This run uses the ASAP7 PDK with modified .lib files. The gates' delay, capacitance and power values were changed, so the results differ from those of the original ASAP7. The other PDK files (.lef, .gds, wire RC) are unchanged.

==> src/rtl/vend_sequencer.sv <==
// vend_sequencer: coin-credit vending controller with dispenser and change-payout handshakes.
// Optional: define VEND_TIMEOUT_EN to build the dispense-ack watchdog (fault pulse, price refund, CHANGE).
module vend_sequencer #(
    parameter int unsigned MAX_BAL     = 100,
    parameter int unsigned TIMEOUT_CYC = 255
) (
    input  logic       clk,
    input  logic       rst_n,
    input  logic       coin_valid,
    input  logic [1:0] coin_code,
    input  logic       sel_valid,
    input  logic [1:0] sel,
    input  logic       cancel,
    output logic       disp_req,
    input  logic       disp_ack,
    output logic [1:0] disp_item,
    output logic       chg_req,
    input  logic       chg_ack,
    output logic [7:0] balance,
    output logic       busy,
    output logic       coin_rej,
    output logic       sel_rej,
    output logic       fault
);

    // state  | meaning
    // IDLE   | accepting coins, selection and cancel
    // VEND   | disp_req high, waiting for disp_ack
    // CHANGE | chg_req high, one 5-unit coin paid per chg_ack
    typedef enum logic [1:0] {
        IDLE   = 2'd0,
        VEND   = 2'd1,
        CHANGE = 2'd2
    } state_t;

    localparam logic [8:0] MAX_BAL_W = 9'(MAX_BAL);
    localparam logic [7:0] COIN_UNIT = 8'd5;

    state_t     state;
    state_t     state_nxt;
    logic [7:0] balance_nxt;
    logic [1:0] item_nxt;
    logic       coin_rej_nxt;
    logic       sel_rej_nxt;
    logic [7:0] coin_val;
    logic [8:0] coin_sum;
    logic       coin_ok;
    logic [7:0] sel_price;

    function automatic logic [7:0] coin_value(input logic [1:0] code);
        case (code)
            2'b01:   return 8'd5;
            2'b10:   return 8'd10;
            2'b11:   return 8'd20;
            default: return 8'd0;
        endcase
    endfunction

    function automatic logic [7:0] price_of(input logic [1:0] idx);
        case (idx)
            2'd0:    return 8'd15;
            2'd1:    return 8'd20;
            2'd2:    return 8'd25;
            default: return 8'd30;
        endcase
    endfunction

    assign coin_val  = coin_value(coin_code);
    assign coin_sum  = {1'b0, balance} + {1'b0, coin_val};
    assign coin_ok   = coin_valid && (coin_val != 8'd0) && (coin_sum <= MAX_BAL_W);
    assign sel_price = price_of(sel);

`ifdef VEND_TIMEOUT_EN
    localparam int unsigned WD_W    = (TIMEOUT_CYC > 1) ? $clog2(TIMEOUT_CYC) : 1;
    localparam logic [WD_W-1:0] WD_LOAD = WD_W'(TIMEOUT_CYC - 1);

    logic [WD_W-1:0] watchdog;
    logic [WD_W-1:0] wd_nxt;
    logic [7:0]      price_q;
    logic [7:0]      price_nxt;
    logic            fault_nxt;
`endif

    always_comb begin
        state_nxt    = state;
        balance_nxt  = balance;
        item_nxt     = disp_item;
        coin_rej_nxt = 1'b0;
        sel_rej_nxt  = 1'b0;
`ifdef VEND_TIMEOUT_EN
        wd_nxt       = watchdog;
        price_nxt    = price_q;
        fault_nxt    = 1'b0;
`endif
        case (state)
            IDLE: begin
                // decisions use the registered balance; a same-cycle coin never funds them
                if (cancel && (balance != 8'd0)) begin
                    state_nxt    = CHANGE;
                    coin_rej_nxt = coin_valid;
                end else if (sel_valid && (balance >= sel_price)) begin
                    state_nxt    = VEND;
                    item_nxt     = sel;
                    balance_nxt  = balance - sel_price;
                    coin_rej_nxt = coin_valid;
`ifdef VEND_TIMEOUT_EN
                    price_nxt    = sel_price;
                    wd_nxt       = WD_LOAD;
`endif
                end else begin
                    sel_rej_nxt = sel_valid;
                    if (coin_ok) begin
                        balance_nxt = coin_sum[7:0];
                    end else begin
                        coin_rej_nxt = coin_valid;
                    end
                end
            end
            VEND: begin
                coin_rej_nxt = coin_valid;
                if (disp_ack) begin
                    state_nxt = (balance != 8'd0) ? CHANGE : IDLE;
`ifdef VEND_TIMEOUT_EN
                end else if (watchdog == '0) begin
                    fault_nxt   = 1'b1;
                    balance_nxt = balance + price_q;
                    state_nxt   = CHANGE;
                end else begin
                    wd_nxt = watchdog - WD_W'(1);
`endif
                end
            end
            CHANGE: begin
                coin_rej_nxt = coin_valid;
                if (balance == 8'd0) begin
                    state_nxt = IDLE;
                end else if (chg_ack) begin
                    balance_nxt = balance - COIN_UNIT;
                    if (balance == COIN_UNIT) begin
                        state_nxt = IDLE;
                    end
                end
            end
            default: begin
                state_nxt = IDLE;
            end
        endcase
    end

    always_ff @(posedge clk or negedge rst_n) begin
        if (!rst_n) begin
            state     <= IDLE;
            balance   <= 8'd0;
            disp_item <= 2'd0;
            disp_req  <= 1'b0;
            chg_req   <= 1'b0;
            busy      <= 1'b0;
            coin_rej  <= 1'b0;
            sel_rej   <= 1'b0;
        end else begin
            state     <= state_nxt;
            balance   <= balance_nxt;
            disp_item <= item_nxt;
            disp_req  <= (state_nxt == VEND);
            chg_req   <= (state_nxt == CHANGE);
            busy      <= (state_nxt != IDLE);
            coin_rej  <= coin_rej_nxt;
            sel_rej   <= sel_rej_nxt;
        end
    end

`ifdef VEND_TIMEOUT_EN
    always_ff @(posedge clk or negedge rst_n) begin
        if (!rst_n) begin
            watchdog <= '0;
            price_q  <= 8'd0;
            fault    <= 1'b0;
        end else begin
            watchdog <= wd_nxt;
            price_q  <= price_nxt;
            fault    <= fault_nxt;
        end
    end
`else
    assign fault = 1'b0;
`endif

endmodule
==> config.mk <==
export PLATFORM = asap7
export DESIGN_NAME = vend_sequencer
export DESIGN_NICKNAME = d
export VERILOG_FILES = /design/src/rtl/vend_sequencer.sv
export SDC_FILE = /design/constraint.sdc
export NUM_CORES = 1
export LEC_CHECK = 0
export BC_NLDM_LIB_FILES = /design/modified/asap7sc7p5t_AO_RVT_FF_nldm_211120.lib /design/modified/asap7sc7p5t_INVBUF_RVT_FF_nldm_220122.lib /design/modified/asap7sc7p5t_OA_RVT_FF_nldm_211120.lib /design/modified/asap7sc7p5t_SIMPLE_RVT_FF_nldm_211120.lib /design/modified/asap7sc7p5t_SEQ_RVT_FF_nldm_220123.lib
export BUFFER_PORTS_ARGS = -buffer_cell BUFx2_ASAP7_75t_R
export CAP_MARGIN = 30
export CORE_MARGIN = 1
export CORE_UTILIZATION = 38
export CORNER = BC
export CTS_BUF_LIST = BUFx2_ASAP7_75t_R
export DETAILED_ROUTE_END_ITERATION = 12
export HOLD_SLACK_MARGIN = 5.0
export PLACE_DENSITY_LB_ADDON = 0.15
export SYNTH_ARGS = -nofsm -noshare
export SYNTH_HDL_FRONTEND = slang
export SYNTH_SLANG_ARGS = --single-unit
==> constraint.sdc <==
# times in ps, capacitances in fF
create_clock -name clk -period 1440 [get_ports clk]
set_input_delay 288 -clock clk [delete_from_list [all_inputs] [get_ports clk]]
set_output_delay 288 -clock clk [all_outputs]
set_load 3 [all_outputs]
==> asap7_excerpts/config.mk <==
# From asap7/config.mk (excerpt)
# A value set with ?= is a default, which the design's own settings replace.
export DONT_USE_CELLS          = *x1p*_ASAP7* *xp*_ASAP7*
export DONT_USE_CELLS          += SDF* ICG*
export MIN_ROUTING_LAYER       ?= M2
export MIN_CLK_ROUTING_LAYER   ?= M4
export MAX_ROUTING_LAYER       ?= M7
==> asap7_excerpts/tech.lef <==
# From asap7/lef/asap7_tech_1x_201209.lef (excerpt)
LAYER M1
  TYPE ROUTING ;
  DIRECTION VERTICAL ;
  PITCH 0.036 ;
  WIDTH 0.018 ;
END M1
LAYER M2
  TYPE ROUTING ;
  DIRECTION HORIZONTAL ;
  WIDTH 0.018 ;
  PITCH 0.045 0.036 ;
END M2
LAYER M3
  TYPE ROUTING ;
  DIRECTION VERTICAL ;
  PITCH 0.036 ;
  WIDTH 0.018 ;
END M3
LAYER M4
  TYPE ROUTING ;
  DIRECTION HORIZONTAL ;
  PITCH 0.048 ;
  WIDTH 0.024 ;
END M4
LAYER M5
  TYPE ROUTING ;
  DIRECTION VERTICAL ;
  PITCH 0.048 ;
  WIDTH 0.024 ;
END M5
LAYER M6
  TYPE ROUTING ;
  DIRECTION HORIZONTAL ;
  PITCH 0.064 ;
  WIDTH 0.032 ;
END M6
LAYER M7
  TYPE ROUTING ;
  DIRECTION VERTICAL ;
  PITCH 0.064 ;
  WIDTH 0.032 ;
  TYPE ROUTING ;
  DIRECTION VERTICAL ;
END M7
# From asap7/lef/asap7sc7p5t_28_R_1x_220121a.lef (excerpt)
SITE asap7sc7p5t
  CLASS CORE ;
  SIZE 0.054 BY 0.270 ;
END asap7sc7p5t
==> asap7_excerpts/setRC.tcl <==
# From asap7/setRC.tcl (excerpt)
# Resistance in kohm and capacitance in fF, per um of wire. Final timing uses extracted values instead.
set_layer_rc -layer M2 -resistance 4.62311E-02 -capacitance 1.84542E-01
set_layer_rc -layer M3 -resistance 3.63251E-02 -capacitance 1.53955E-01
set_layer_rc -layer M4 -resistance 2.03083E-02 -capacitance 1.89434E-01
set_layer_rc -layer M5 -resistance 1.93005E-02 -capacitance 1.71593E-01
set_layer_rc -layer M6 -resistance 1.18619E-02 -capacitance 1.76146E-01
set_layer_rc -layer M7 -resistance 1.25311E-02 -capacitance 1.47030E-01
set_wire_rc -signal -resistance 3.23151E-02 -capacitance 1.73323E-01
set_wire_rc -clock -resistance 5.13971E-02 -capacitance 1.44549E-01
==> asap7_excerpts/modified/cells.lib <==
/* modified .lib: these are not the original PDK's values */
/* An excerpt, not the whole library; the values are the modified ones that the flow read. It holds,
   for a selection of cell families, the type with the most total area after synthesis. Some cells
   of the worst setup path after synthesis are included. Some of that path's arcs have their delay
   table, with only the index points near the path's slews and loads. Where several tables fit an
   arc's edges, the slowest sets its delay; tables that set no delay on this path are left out. The
   other tables are samples, cut to their first index points. All files have the units and
   conditions of the first. Other cells, attributes and tables are omitted. */
/* /design/modified/asap7sc7p5t_AO_RVT_FF_nldm_211120.lib (modified) */
library (asap7sc7p5t_AO_RVT_FF_nldm_211120) {
  delay_model : table_lookup;
  capacitive_load_unit (1,ff);
  leakage_power_unit : "1pW";
  time_unit : "1ps";
  voltage_unit : "1V";
  nom_voltage : 0.77;
  lu_table_template (delay_template_7x7_x1) {
    variable_1 : input_net_transition;
    variable_2 : total_output_net_capacitance;
  }
  power_lut_template (power_template_7x7_x1) {
    variable_1 : input_transition_time;
    variable_2 : total_output_net_capacitance;
  }
  cell (AO21x1_ASAP7_75t_R) {
    area : 0.08748;
    leakage_power () {
      value : 79.5546;
    }
    pin (Y) {
      direction : output;
      function : "(A1 * A2) + (B)";
      internal_power () {
        related_pin : "B";
        when : "(!A1 * !A2)";
        rise_power (power_template_7x7_x1) {
          index_1 ("5, 10, 20");
          index_2 ("0.72, 1.44, 2.88");
          values ( \
            "0.117089, 0.122598, 0.127375", \
            "0.111467, 0.116, 0.120944", \
            "0.108175, 0.112284, 0.117506" \
          );
        }
      }
    }
    pin (A1) {
      direction : input;
      capacitance : 0.76881;
      rise_capacitance : 0.76881;
      fall_capacitance : 0.75838;
    }
    pin (A2) {
      direction : input;
      capacitance : 0.786375;
      rise_capacitance : 0.786375;
      fall_capacitance : 0.786161;
    }
    pin (B) {
      direction : input;
      capacitance : 0.786734;
      rise_capacitance : 0.777254;
      fall_capacitance : 0.786734;
    }
  }
  cell (AOI22x1_ASAP7_75t_R) {
    area : 0.1458;
    pin (Y) {
      direction : output;
      function : "(!A1 * !B1) + (!A1 * !B2) + (!A2 * !B1) + (!A2 * !B2)";
      timing () {
        related_pin : "A2";
        timing_sense : negative_unate;
        timing_type : combinational;
        when : "(A1 * !B1 * B2)";
        cell_fall (delay_template_7x7_x1) {
          index_1 ("20, 40, 80");
          index_2 ("0.72, 1.44, 2.88");
          values ( \
            "15.2975, 18.942, 24.8991", \
            "18.9928, 23.7049, 31.5692", \
            "23.6852, 29.6832, 39.644" \
          );
        }
      }
    }
    pin (A1) {
      direction : input;
      capacitance : 1.48665;
      rise_capacitance : 1.48665;
      fall_capacitance : 1.46558;
    }
    pin (A2) {
      direction : input;
      capacitance : 1.65535;
      rise_capacitance : 1.65535;
      fall_capacitance : 1.65482;
    }
    pin (B1) {
      direction : input;
      capacitance : 1.36796;
      rise_capacitance : 1.36705;
      fall_capacitance : 1.36796;
    }
    pin (B2) {
      direction : input;
      capacitance : 1.54821;
      rise_capacitance : 1.5301;
      fall_capacitance : 1.54821;
    }
  }
}
/* /design/modified/asap7sc7p5t_INVBUF_RVT_FF_nldm_220122.lib (modified) */
library (asap7sc7p5t_INVBUF_RVT_FF_nldm_211120) {
  lu_table_template (delay_template_7x7_x1) {
    variable_1 : input_net_transition;
    variable_2 : total_output_net_capacitance;
  }
  cell (BUFx2_ASAP7_75t_R) {
    area : 0.0729;
    leakage_power () {
      value : 89.588;
    }
    pin (Y) {
      direction : output;
      function : "A";
      timing () {
        related_pin : "A";
        timing_sense : positive_unate;
        timing_type : combinational;
        cell_rise (delay_template_7x7_x1) {
          index_1 ("5, 10");
          index_2 ("1.44, 2.88, 5.76");
          values ( \
            "14.7579, 17.4177, 22.1339", \
            "16.5312, 19.1842, 23.9033" \
          );
        }
      }
    }
    pin (A) {
      direction : input;
      capacitance : 0.8194;
      rise_capacitance : 0.8194;
      fall_capacitance : 0.818923;
    }
  }
  cell (INVx1_ASAP7_75t_R) {
    area : 0.04374;
    leakage_power () {
      value : 32.9424;
    }
    pin (Y) {
      direction : output;
      function : "!A";
    }
    pin (A) {
      direction : input;
      capacitance : 0.827296;
      rise_capacitance : 0.82725;
      fall_capacitance : 0.827296;
    }
  }
  cell (INVx2_ASAP7_75t_R) {
    area : 0.05832;
    pin (Y) {
      direction : output;
      function : "!A";
      timing () {
        related_pin : "A";
        timing_sense : negative_unate;
        timing_type : combinational;
        cell_rise (delay_template_7x7_x1) {
          index_1 ("5, 10");
          index_2 ("1.44, 2.88, 5.76, 11.52");
          values ( \
            "7.87477, 11.0045, 17.2328, 29.4321", \
            "10.1067, 13.7321, 19.8519, 32.1419" \
          );
        }
      }
    }
    pin (A) {
      direction : input;
      capacitance : 1.59774;
      rise_capacitance : 1.59658;
      fall_capacitance : 1.59774;
    }
  }
}
/* /design/modified/asap7sc7p5t_OA_RVT_FF_nldm_211120.lib (modified) */
library (asap7sc7p5t_OA_RVT_FF_nldm_211120) {
  lu_table_template (delay_template_7x7_x1) {
    variable_1 : input_net_transition;
    variable_2 : total_output_net_capacitance;
  }
  power_lut_template (power_template_7x7_x1) {
    variable_1 : input_transition_time;
    variable_2 : total_output_net_capacitance;
  }
  cell (OA21x2_ASAP7_75t_R) {
    area : 0.10206;
    leakage_power () {
      value : 111.289;
    }
    pin (Y) {
      direction : output;
      function : "(A1 * B) + (A2 * B)";
      timing () {
        related_pin : "A2";
        timing_sense : positive_unate;
        timing_type : combinational;
        cell_fall (delay_template_7x7_x1) {
          index_1 ("10, 20, 40, 80, 160, 320");
          index_2 ("1.44, 2.88, 5.76");
          values ( \
            "29.4435, 33.3623, 39.9953", \
            "34.2734, 38.2111, 44.829", \
            "41.8251, 45.9269, 52.705", \
            "52.7264, 57.0317, 63.9091", \
            "67.9207, 72.6137, 79.9338", \
            "90.0703, 95.303, 103.327" \
          );
        }
      }
      internal_power () {
        related_pin : "B";
        when : "(!A1 * A2)";
        rise_power (power_template_7x7_x1) {
          index_1 ("5, 10");
          index_2 ("1.44, 2.88");
          values ( \
            "0.214467, 0.224392", \
            "0.208639, 0.217906" \
          );
        }
      }
    }
    pin (A1) {
      direction : input;
      capacitance : 0.884251;
      rise_capacitance : 0.872472;
      fall_capacitance : 0.884251;
    }
    pin (A2) {
      direction : input;
      capacitance : 0.927341;
      rise_capacitance : 0.927341;
      fall_capacitance : 0.927242;
    }
    pin (B) {
      direction : input;
      capacitance : 0.909939;
      rise_capacitance : 0.909939;
      fall_capacitance : 0.89983;
    }
  }
}
/* /design/modified/asap7sc7p5t_SIMPLE_RVT_FF_nldm_211120.lib (modified) */
library (asap7sc7p5t_SIMPLE_RVT_FF_nldm_250407) {
  lu_table_template (delay_template_7x7) {
    variable_1 : input_net_transition;
    variable_2 : total_output_net_capacitance;
  }
  cell (AND2x2_ASAP7_75t_R) {
    area : 0.08748;
    cell_leakage_power : 67.6282;
    leakage_power () {
      value : 67.6282;
    }
    pin (Y) {
      direction : output;
      function : "(A * B)";
      timing () {
        related_pin : "A";
        timing_sense : positive_unate;
        timing_type : combinational;
        cell_rise (delay_template_7x7) {
          index_1 ("5, 10, 20");
          index_2 ("1.44, 2.88, 5.76");
          values ( \
            "18.4713, 21.6342, 27.0901", \
            "19.7043, 22.8641, 28.3128", \
            "21.9046, 25.0812, 30.5461" \
          );
        }
      }
    }
    pin (A) {
      direction : input;
      capacitance : 0.712564;
      rise_capacitance : 0.712564;
      fall_capacitance : 0.698337;
    }
    pin (B) {
      direction : input;
      capacitance : 0.727034;
      rise_capacitance : 0.725935;
      fall_capacitance : 0.727034;
    }
  }
  cell (FAx1_ASAP7_75t_R) {
    area : 0.20412;
    cell_leakage_power : 104.71;
    leakage_power () {
      value : 104.71;
    }
    pin (CON) {
      direction : output;
      function : "(!A * !B) + (!A * !CI) + (!B * !CI)";
      timing () {
        related_pin : "B";
        timing_sense : negative_unate;
        timing_type : combinational;
        when : "(A * !CI)";
        cell_fall (delay_template_7x7) {
          index_1 ("40, 80");
          index_2 ("2.88, 5.76");
          values ( \
            "43.7151, 60.1636", \
            "55.624, 76.0626" \
          );
        }
      }
    }
    pin (SN) {
      direction : output;
      function : "(A * B * !CI) + (A * !B * CI) + (!A * B * CI) + (!A * !B * !CI)";
    }
    pin (A) {
      direction : input;
      capacitance : 2.22718;
      rise_capacitance : 2.22718;
      fall_capacitance : 2.22513;
    }
    pin (B) {
      direction : input;
      capacitance : 2.44376;
      rise_capacitance : 2.44019;
      fall_capacitance : 2.44376;
    }
    pin (CI) {
      direction : input;
      capacitance : 1.79991;
      rise_capacitance : 1.79745;
      fall_capacitance : 1.79991;
    }
  }
  cell (NAND2x1_ASAP7_75t_R) {
    area : 0.08748;
    cell_leakage_power : 112.455;
    leakage_power () {
      value : 112.455;
    }
    pin (Y) {
      direction : output;
      function : "(!A) + (!B)";
      timing () {
        related_pin : "A";
        timing_sense : negative_unate;
        timing_type : combinational;
        cell_fall (delay_template_7x7) {
          index_1 ("20, 40");
          index_2 ("1.44, 2.88, 5.76");
          values ( \
            "17.8627, 24.2105, 35.5551", \
            "21.3017, 28.9519, 41.902" \
          );
        }
      }
    }
    pin (A) {
      direction : input;
      capacitance : 1.40267;
      rise_capacitance : 1.40267;
      fall_capacitance : 1.3589;
    }
    pin (B) {
      direction : input;
      capacitance : 1.40471;
      rise_capacitance : 1.40262;
      fall_capacitance : 1.40471;
    }
  }
  cell (NOR2x1_ASAP7_75t_R) {
    area : 0.08748;
    cell_leakage_power : 64.6808;
    leakage_power () {
      value : 64.6808;
    }
    pin (Y) {
      direction : output;
      function : "(!A * !B)";
      timing () {
        related_pin : "A";
        timing_sense : negative_unate;
        timing_type : combinational;
        cell_rise (delay_template_7x7) {
          index_1 ("5, 10, 20");
          index_2 ("0.72, 1.44");
          values ( \
            "8.10003, 10.3552", \
            "9.55497, 11.8821", \
            "11.4294, 14.204" \
          );
        }
      }
    }
    pin (A) {
      direction : input;
      capacitance : 1.31822;
      rise_capacitance : 1.27383;
      fall_capacitance : 1.31822;
    }
    pin (B) {
      direction : input;
      capacitance : 1.33607;
      rise_capacitance : 1.33607;
      fall_capacitance : 1.3337;
    }
  }
  cell (OR2x2_ASAP7_75t_R) {
    area : 0.08748;
    cell_leakage_power : 105.731;
    leakage_power () {
      value : 105.731;
    }
    pin (Y) {
      direction : output;
      function : "(A) + (B)";
    }
    pin (A) {
      direction : input;
      capacitance : 0.574119;
      rise_capacitance : 0.561511;
      fall_capacitance : 0.574119;
    }
    pin (B) {
      direction : input;
      capacitance : 0.572042;
      rise_capacitance : 0.572042;
      fall_capacitance : 0.571471;
    }
  }
  cell (OR3x1_ASAP7_75t_R) {
    area : 0.08748;
    pin (Y) {
      direction : output;
      function : "(A) + (B) + (C)";
      timing () {
        related_pin : "C";
        timing_sense : positive_unate;
        timing_type : combinational;
        cell_fall (delay_template_7x7) {
          index_1 ("5, 10, 20, 40");
          index_2 ("0.72, 1.44");
          values ( \
            "27.8448, 31.4644", \
            "29.0918, 32.71", \
            "31.4926, 35.0942", \
            "35.0897, 38.8101" \
          );
        }
      }
    }
    pin (A) {
      direction : input;
      capacitance : 0.653695;
      rise_capacitance : 0.653695;
      fall_capacitance : 0.652467;
    }
    pin (B) {
      direction : input;
      capacitance : 0.613187;
      rise_capacitance : 0.60146;
      fall_capacitance : 0.613187;
    }
    pin (C) {
      direction : input;
      capacitance : 0.646268;
      rise_capacitance : 0.633163;
      fall_capacitance : 0.646268;
    }
  }
  cell (TIEHIx1_ASAP7_75t_R) {
    area : 0.04374;
    cell_leakage_power : 0.951331;
    leakage_power () {
      value : 0.951331;
    }
    pin (H) {
      direction : output;
      function : "1";
    }
  }
  cell (XNOR2x2_ASAP7_75t_R) {
    area : 0.16038;
    cell_leakage_power : 168.258;
    leakage_power () {
      value : 168.258;
    }
    pin (Y) {
      direction : output;
      function : "(A * B) + (!A * !B)";
      timing () {
        related_pin : "A";
        timing_sense : non_unate;
        timing_type : combinational;
        cell_rise (delay_template_7x7) {
          index_1 ("5, 10");
          index_2 ("1.44, 2.88, 5.76");
          values ( \
            "38.3603, 42.555, 50.086", \
            "40.4978, 44.7025, 52.2259" \
          );
        }
      }
    }
    pin (A) {
      direction : input;
      capacitance : 1.3528;
      rise_capacitance : 1.34479;
      fall_capacitance : 1.3528;
    }
    pin (B) {
      direction : input;
      capacitance : 1.26792;
      rise_capacitance : 1.26792;
      fall_capacitance : 1.14777;
    }
  }
}
/* /design/modified/asap7sc7p5t_SEQ_RVT_FF_nldm_220123.lib (modified) */
library (asap7sc7p5t_SEQ_RVT_FF_nldm_220123) {
  lu_table_template (delay_template_7x7) {
    variable_1 : input_net_transition;
    variable_2 : total_output_net_capacitance;
  }
  power_lut_template (passive_power_template_7x1) {
    variable_1 : input_transition_time;
  }
  cell (DFFASRHQNx1_ASAP7_75t_R) {
    area : 0.37908;
    leakage_power () {
      value : 253.592;
    }
    pin (QN) {
      direction : output;
      function : "IQN";
      timing () {
        related_pin : "CLK";
        timing_sense : non_unate;
        timing_type : rising_edge;
        cell_rise (delay_template_7x7) {
          index_1 ("5, 10, 20");
          index_2 ("0.72, 1.44");
          values ( \
            "42.8549, 46.9519", \
            "44.6124, 48.7212", \
            "47.7535, 51.8627" \
          );
        }
      }
    }
    pin (CLK) {
      direction : input;
      capacitance : 0.719507;
      rise_capacitance : 0.719507;
      fall_capacitance : 0.71923;
      internal_power () {
        when : "(!D * !RESETN * !SETN * !QN)";
        rise_power (passive_power_template_7x1) {
          index_1 ("5, 10");
          values ( \
            "0.40809, 0.402185" \
          );
        }
      }
    }
    pin (D) {
      direction : input;
      capacitance : 0.891503;
      rise_capacitance : 0.891503;
      fall_capacitance : 0.887331;
    }
    pin (RESETN) {
      direction : input;
      capacitance : 1.14816;
      rise_capacitance : 1.14816;
      fall_capacitance : 1.14443;
    }
    pin (SETN) {
      direction : input;
      capacitance : 1.66518;
      rise_capacitance : 1.66182;
      fall_capacitance : 1.66518;
    }
    ff (IQN,IQNN) {
      clear : "!SETN";
      clocked_on : "CLK";
      next_state : "!D";
      preset : "!RESETN";
    }
  }
}
Results with the modified .lib:
== Word level (Yosys, flattened, before mapping) ==
Index checks and enable logic that the tools add are counted.

* Register bits after elaboration: 17
* Input port bits: 11
* Output and inout bits: 16
* Logic and storage cells: 65

* Add/sub/neg operators: 3
* Order comparisons: 2
* Equality and inequality tests: 14
* Muxes and demuxes: 23
* Bitwise logic cells: 1
* Reductions and logical operators: 14

{| class="wikitable"
|+ Operators by type and width
! kind !! number
|-
| 8-bit 2-to-1 mux || 5
|-
| 5-bit one-hot mux with 3 select lines || 2
|-
| 8-bit one-hot mux with 2 select lines || 1
|-
| 8-bit nonzero test || 2
|-
| 2-bit 2-to-1 mux || 7
|-
| 2-bit equality test (second input constant) || 5
|-
| 8-bit by 8-bit adder with 9-bit output || 1
|-
| 9-bit by 7-bit less-or-equal comparator with 1-bit output (second input constant) || 1
|-
| 2-bit by 1-bit equality test with 1-bit output (second input constant) || 4
|-
| 8-bit by 3-bit equality test with 1-bit output (second input constant) || 1
|-
| 8-bit greater-or-equal comparator || 1
|-
| 8-bit zero test || 1
|-
| 8-bit by 3-bit subtractor with 8-bit output (second input constant) || 1
|-
| 8-bit subtractor || 1
|-
| 1-bit 2-to-1 mux || 6
|-
| 2-bit != test (second input constant) || 3
|-
| 2-bit one-hot mux with 3 select lines || 1
|-
| 5-bit AND reduction || 1
|-
| 1-bit logical AND || 4
|-
| 2-bit zero test || 2
|-
| 2-bit nonzero test || 2
|-
| 3-bit != test (second input constant) || 1
|-
| 3-bit AND reduction || 1
|-
| 1-bit one-hot mux with 2 select lines || 1
|-
| other kinds (2) || 2
|}

== Logic depth before layout (Yosys ltp) ==
* Depth after elaboration: 9
* Mapped depth: 14

== Worst setup path after synthesis ==
OpenSTA, ideal clock, no wires.

* Path type: input port to flip-flop
* From: in sel[0]
* To: reg balance[0]
* Library setup time: 8.0 ps
* Arrival: 779.2 ps
* Data required time: 1,432.0 ps
* Setup slack: 652.8 ps
* Stages on the path: 12
* Buffers on the path: 0
* Cells stage by stage: INVx2 -> NAND2x1 -> NAND2x1 -> FAx1 -> OA21x2 -> OR3x1 -> OA211x2 -> INVx3 -> OA31x2 -> AOI22x1 -> OA222x2 -> OA21x2

* Word-level cells in the longest chain between the ends: 7
* Elaborated cells between the ends (all ways): 12
* Those cells by class: 1 x add/sub; 1 x order compare; 3 x eq/ne; 4 x mux; 3 x reduce/logical

{| class="wikitable"
|+ RTL lines
! item !! RTL line !! text
|-
| start, declared || 12 || <nowiki>input logic [1:0] sel,</nowiki>
|-
| 2-bit equality test (tied with other cells) || 60 || <nowiki>case (idx)</nowiki>
|-
| 5-bit one-hot mux with 3 select lines (*) || 60 ||
|-
| 8-bit greater-or-equal comparator || 101 || <nowiki>end else if (sel_valid && (balance >= sel_price)) begin</nowiki>
|-
| 1-bit logical AND || 101 ||
|-
| 8-bit 2-to-1 mux || 101 ||
|-
| 8-bit 2-to-1 mux || 98 || <nowiki>if (cancel && (balance != 8'd0)) begin</nowiki>
|-
| 8-bit one-hot mux with 2 select lines || 95 || <nowiki>case (state)</nowiki>
|-
| end signal, assigned || 162 || <nowiki>balance <= balance_nxt;</nowiki>
|-
| end, declared || 19 || <nowiki>output logic [7:0] balance,</nowiki>
|}

Every way passes the cells marked *; elsewhere a longest branch is shown, timed or not. The select of a mux whose other input is x is not followed.
A chain may end at the register's enable or synchronous reset.

== Worst setup path after layout ==
* From: in sel[0]
* To: reg balance[3]

Same word-level chain as after synthesis.

== Cells and area after synthesis, for the excerpt's cell types ==
{| class="wikitable"
|+ Instances and area
! library cell !! number !! area (um^2)
|-
| DFFASRHQNx1 || 15 || 5.686
|-
| AO21x1 || 22 || 1.925
|-
| OA21x2 || 15 || 1.531
|-
| NAND2x1 || 17 || 1.487
|-
| XNOR2x2 || 9 || 1.443
|-
| INVx1 || 28 || 1.225
|-
| AOI22x1 || 8 || 1.166
|-
| AND2x2 || 10 || 0.875
|-
| FAx1 || 4 || 0.816
|-
| OR2x2 || 8 || 0.700
|-
| OR3x1 || 7 || 0.612
|-
| BUFx2 || 5 || 0.364
|-
| NOR2x1 || 4 || 0.350
|-
| INVx2 || 2 || 0.117
|-
| TIEHIx1 || 1 || 0.044
|-
| other types (28) || 61 || 7.698
|-
| all cells || 216 || 26.040
|}

== Worst setup path after synthesis, arc by arc ==
OpenSTA, ideal clock, no wires.

* Path type: input port to flip-flop
* Input arrival: 288.0 ps

{| class="wikitable"
|+ Arc by arc
! library cell !! pins !! transitions !! slew at the input (ps) !! fanout !! load (fF) !! arc delay (ps) !! arrival at the output (ps)
|-
| INVx2 || A -> Y || fall -> rise || 0.0 || 5 || 5.12 || 13.2 || 301.2
|-
| NAND2x1 || A -> Y || rise -> fall || 25.3 || 4 || 5.49 || 36.1 || 337.3
|-
| NAND2x1 || A -> Y || fall -> rise || 53.7 || 1 || 2.44 || 48.8 || 386.1
|-
| FAx1 || B -> CON || rise -> fall || 55.5 || 6 || 5.58 || 65.2 || 451.3
|-
| OA21x2 || A2 -> Y || fall -> fall || 94.1 || 2 || 1.25 || 54.8 || 506.2
|-
| OR3x1 || C -> Y || fall -> fall || 16.8 || 1 || 0.62 || 30.2 || 536.3
|-
| OA211x2 || B -> Y || fall -> fall || 11.8 || 6 || 7.54 || 60.4 || 596.8
|-
| INVx3 || A -> Y || fall -> rise || 42.7 || 2 || 3.04 || 21.3 || 618.1
|-
| OA31x2 || A3 -> Y || rise -> rise || 25.6 || 10 || 11.02 || 61.8 || 679.9
|-
| AOI22x1 || A2 -> Y || rise -> fall || 61.6 || 1 || 0.86 || 22.6 || 702.4
|-
| OA222x2 || B1 -> Y || fall -> fall || 34.3 || 1 || 0.93 || 46.8 || 749.2
|-
| OA21x2 || A2 -> Y || fall -> fall || 14.2 || 1 || 0.89 || 30.0 || 779.2
|}

* Arrival: 779.2 ps
* Data required time: 1,432.0 ps
* Setup slack: 652.8 ps

Results with the modified .lib:
==> run summary <==
Status -> completed
Chip width -> 10.3 um
Setup_tns -> 0 ps
# nets final -> 264
Distinct cells, synth -> 43
Reg2Reg Depth -> 11
Ports -> 27
WL M3 -> 287 um
Vias/cell -> 6.64
CP max FO -> 10
Min Hold Slack -> 74.1 ps
GPL Wtd Cong -> 0.529
Detail Placement HPWL -> 449 um
Full die area -> 106 sq um
Most frequent cells in the layout -> 28 x INVx1, 28 x BUFx2, 22 x AO21x1
Syn Area/Cell -> 0.121 sq um
NetSw -> 114 uW
Total chip power -> 228 uW
Initial Util -> 0.392
Hold crit path type -> reg2reg
PD cells -> 7780 mW/mm^2
Sequential Power Share -> 0.218
#FFs+latches synth -> 15
CTS sink cnt -> 15
Final core occ -> 0.441
Total length of routed M4 wires -> 41 um
R2r setup slk -> 833 ps
Drc violations -> 0
Worst Clk Skew -> 5.64 ps
Gate Count Post-Synth -> 216
# setup viols final -> 0
Combinational power share -> 0.731
FF-to-FF End -> balance[6]
CTS max path bufs -> 2
Hold buffer count at CTS -> 0
Via count -> 2044
Fill count -> 380
Slew @ Worst Pin -> 202 ps
Ordered cell list for the critical path -> BUFx2, INVx2, NAND2x1, NAND2x1, FAx1, OA21x2, OR3x1, OA211x2, INVx3, OA31x2, AO22x2, OAI21x1, AOI22x1
Synth Cell Area -> 26.0 sq um
Ys flop type -> DFFASRHQNx1
Slew Limit Fails -> 0
First-pass GRT wire length -> 905 um
Placement Setup Slack -> 561 ps
Worst Path Required -> 1464 ps
Post-cts sizing count -> 0
Num CTS Buffers -> 3
CTS Root Cell -> BUFx2
Slowest CP cell -> AO22x2
FP Rows -> 30
Clock network power share -> 0.051
Fmax -> 1200 MHz
Worst setup margin -> 604 ps
Hold-critical path depth -> 2
Crit. End Element -> register
Static leakage -> 16.7 nW
Worst skew pair latency -> 45 ps
CTS clock-pin slew for the worst setup and hold paths -> 31 ps
Switching Share -> 0.498
Critical Path Start -> sel[0]
Largest net degree at the start of global routing -> 16
Synthesis-to-layout area growth -> 12.7%
Ys async rst share -> 1.00
# Max-Cap Violations -> 0
Critical path arrival -> 860 ps
Internal power -> 115 uW
Share of cells above drive strength 1 -> 0.367
Final Hold Viols -> 0
Post-CTS Setup Bufs -> 0
Drt total wl -> 567 um
Vias in the first global route -> 1864
DRT M2 WL -> 219 um
Crit path top cell by count -> NAND2x1
Multi-input gate area -> 17.6 sq um
DIE HEIGHT -> 10.3 um
DRT Pass-1 Iters -> 4
CORE AREA -> 66.5 sq um
Largest stage delay on the critical path -> 71 ps
Worst slew margin -> 0.370
Reg2reg start -> balance[2]
Final min period -> 836 ps
Antenna cells -> 0
Register area -> 5.69 sq um
RSZ-0062 raised after global routing -> no
H-tree depth -> 1
Buffers on Ports -> 25
Routed Antenna Nets -> 0
Period utilization -> 0.580
Routed wire per std cell -> 1.84 um
Max VDD drop -> 0.00138 V
Worst Setup EP -> balance[3]
TritonCTS clock tree -> built
Total track usage -> 0.0652
Sequential share of the synthesized area -> 0.218
GRT overflow -> 0
Synth warnings -> 1
First DRT Iteration DRCs -> 33
Worst setup SP type -> input port
Setup Crit Path Kind -> in2reg
-- per-stage QoR --
step | instances | cell area (sq um)
global placement | 304 | 29.0
detailed placement | 304 | 29.0
global route | 308 | 29.3
finish | 308 | 29.3
floorplan | 230 | 26.7
CTS | 308 | 29.3
-- synthesized netlist by cell type (2+ instances only) --
cell | instances | area (sq um)
INVx1 | 28 | 1.22
AO21x1 | 22 | 1.92
NAND2x1 | 17 | 1.49
DFFASRHQNx1 | 15 | 5.69
OA21x2 | 15 | 1.53
AND2x2 | 10 | 0.875
AND3x1 | 9 | 0.787
XNOR2x2 | 9 | 1.44
AOI22x1 | 8 | 1.17
OR2x2 | 8 | 0.700
OR3x1 | 7 | 0.612
AND4x1 | 5 | 0.510
AO32x1 | 5 | 0.583
BUFx2 | 5 | 0.365
OAI21x1 | 5 | 0.583
AOI21x1 | 4 | 0.467
FAx1 | 4 | 0.816
NOR2x1 | 4 | 0.350
OA211x2 | 4 | 0.467
OA31x2 | 3 | 0.656
AO31x2 | 2 | 0.467
BUFx3 | 2 | 0.175
BUFx6f | 2 | 0.292
BUFx8 | 2 | 0.350
INVx2 | 2 | 0.117
OAI22x1 | 2 | 0.292
-- sequential cells by signal, indices dropped and copies added (netlist names) --
signal / count
coin_rej: 1
sel_rej: 1
balance: 8
disp_item: 2
state: 1
busy: 1
disp_req: 1
-- worst max-delay path: cells and delay by family --
kind,cells,cell delay (ps)
AOI/OAI and AO/OA,6,299
adders and majority gates,1,70
buffers and inverters,3,73
and+or+nand+nor,3,125
-- power by group through the flow --
stage                     Sequential (mW)  Clock [mW]  Combinational [mW]
final                              0.0497      0.0116               0.167
after global routing               0.0506      0.0124               0.173
after detailed placement           0.0504           0               0.166
after global placement             0.0506           0               0.167
after CTS                          0.0497      0.0120               0.167
after floorplan                    0.0397           0               0.162
-- worst min path at each step --
stage	endpoint	slack (ps)	start
3_5_place_dp	disp_item[0]	75	disp_item[0]
3_3_place_gp	disp_item[0]	76	disp_item[0]
6_report	disp_item[0]	74	disp_item[0]
4_1_cts	disp_item[0]	74	disp_item[0]
5_1_grt	balance[5]	79	balance[5]
2_1_floorplan	balance[5]	68	balance[5]
-- kinds of logic (layout without fill, tap and decap cells) --
| logic type | count (synthesis) | count (layout) | share of synthesized area |
|---|---|---|---|
| compound gates | 75 | 75 | 0.344 |
| simple gates | 67 | 67 | 0.238 |
| fa+ha+maj | 4 | 4 | 0.0314 |
| xor+xnor | 10 | 10 | 0.0616 |
| buf+inv | 43 | 61 | 0.104 |
| flops | 15 | 15 | 0.218 |
| other cells | 2 | 16 | 0.00336 |
-- per-layer routing --
layer	GRT usage	share of wire	vias to the layer above
M1	-	-	792
M2	0.146	0.39	1126
M3	0.135	0.51	97
M4	0.0180	0.072	29
M5	0.0156	0.032	0
M6	0	0	0
M7	0	0	-
-- layout make-up --
class	instances	area share
Clock inverter	1	0.00249
Inverter	32	0.0517
Sequential cell	15	0.194
Tie cell	16	0.0239
Tap cell	60	0.0596
Clock buffer	3	0.00746
Timing Repair Buffer	25	0.0621
Multi-Input combinational cell	156	0.599
Note: power is estimated with default switching activity, not from simulation.
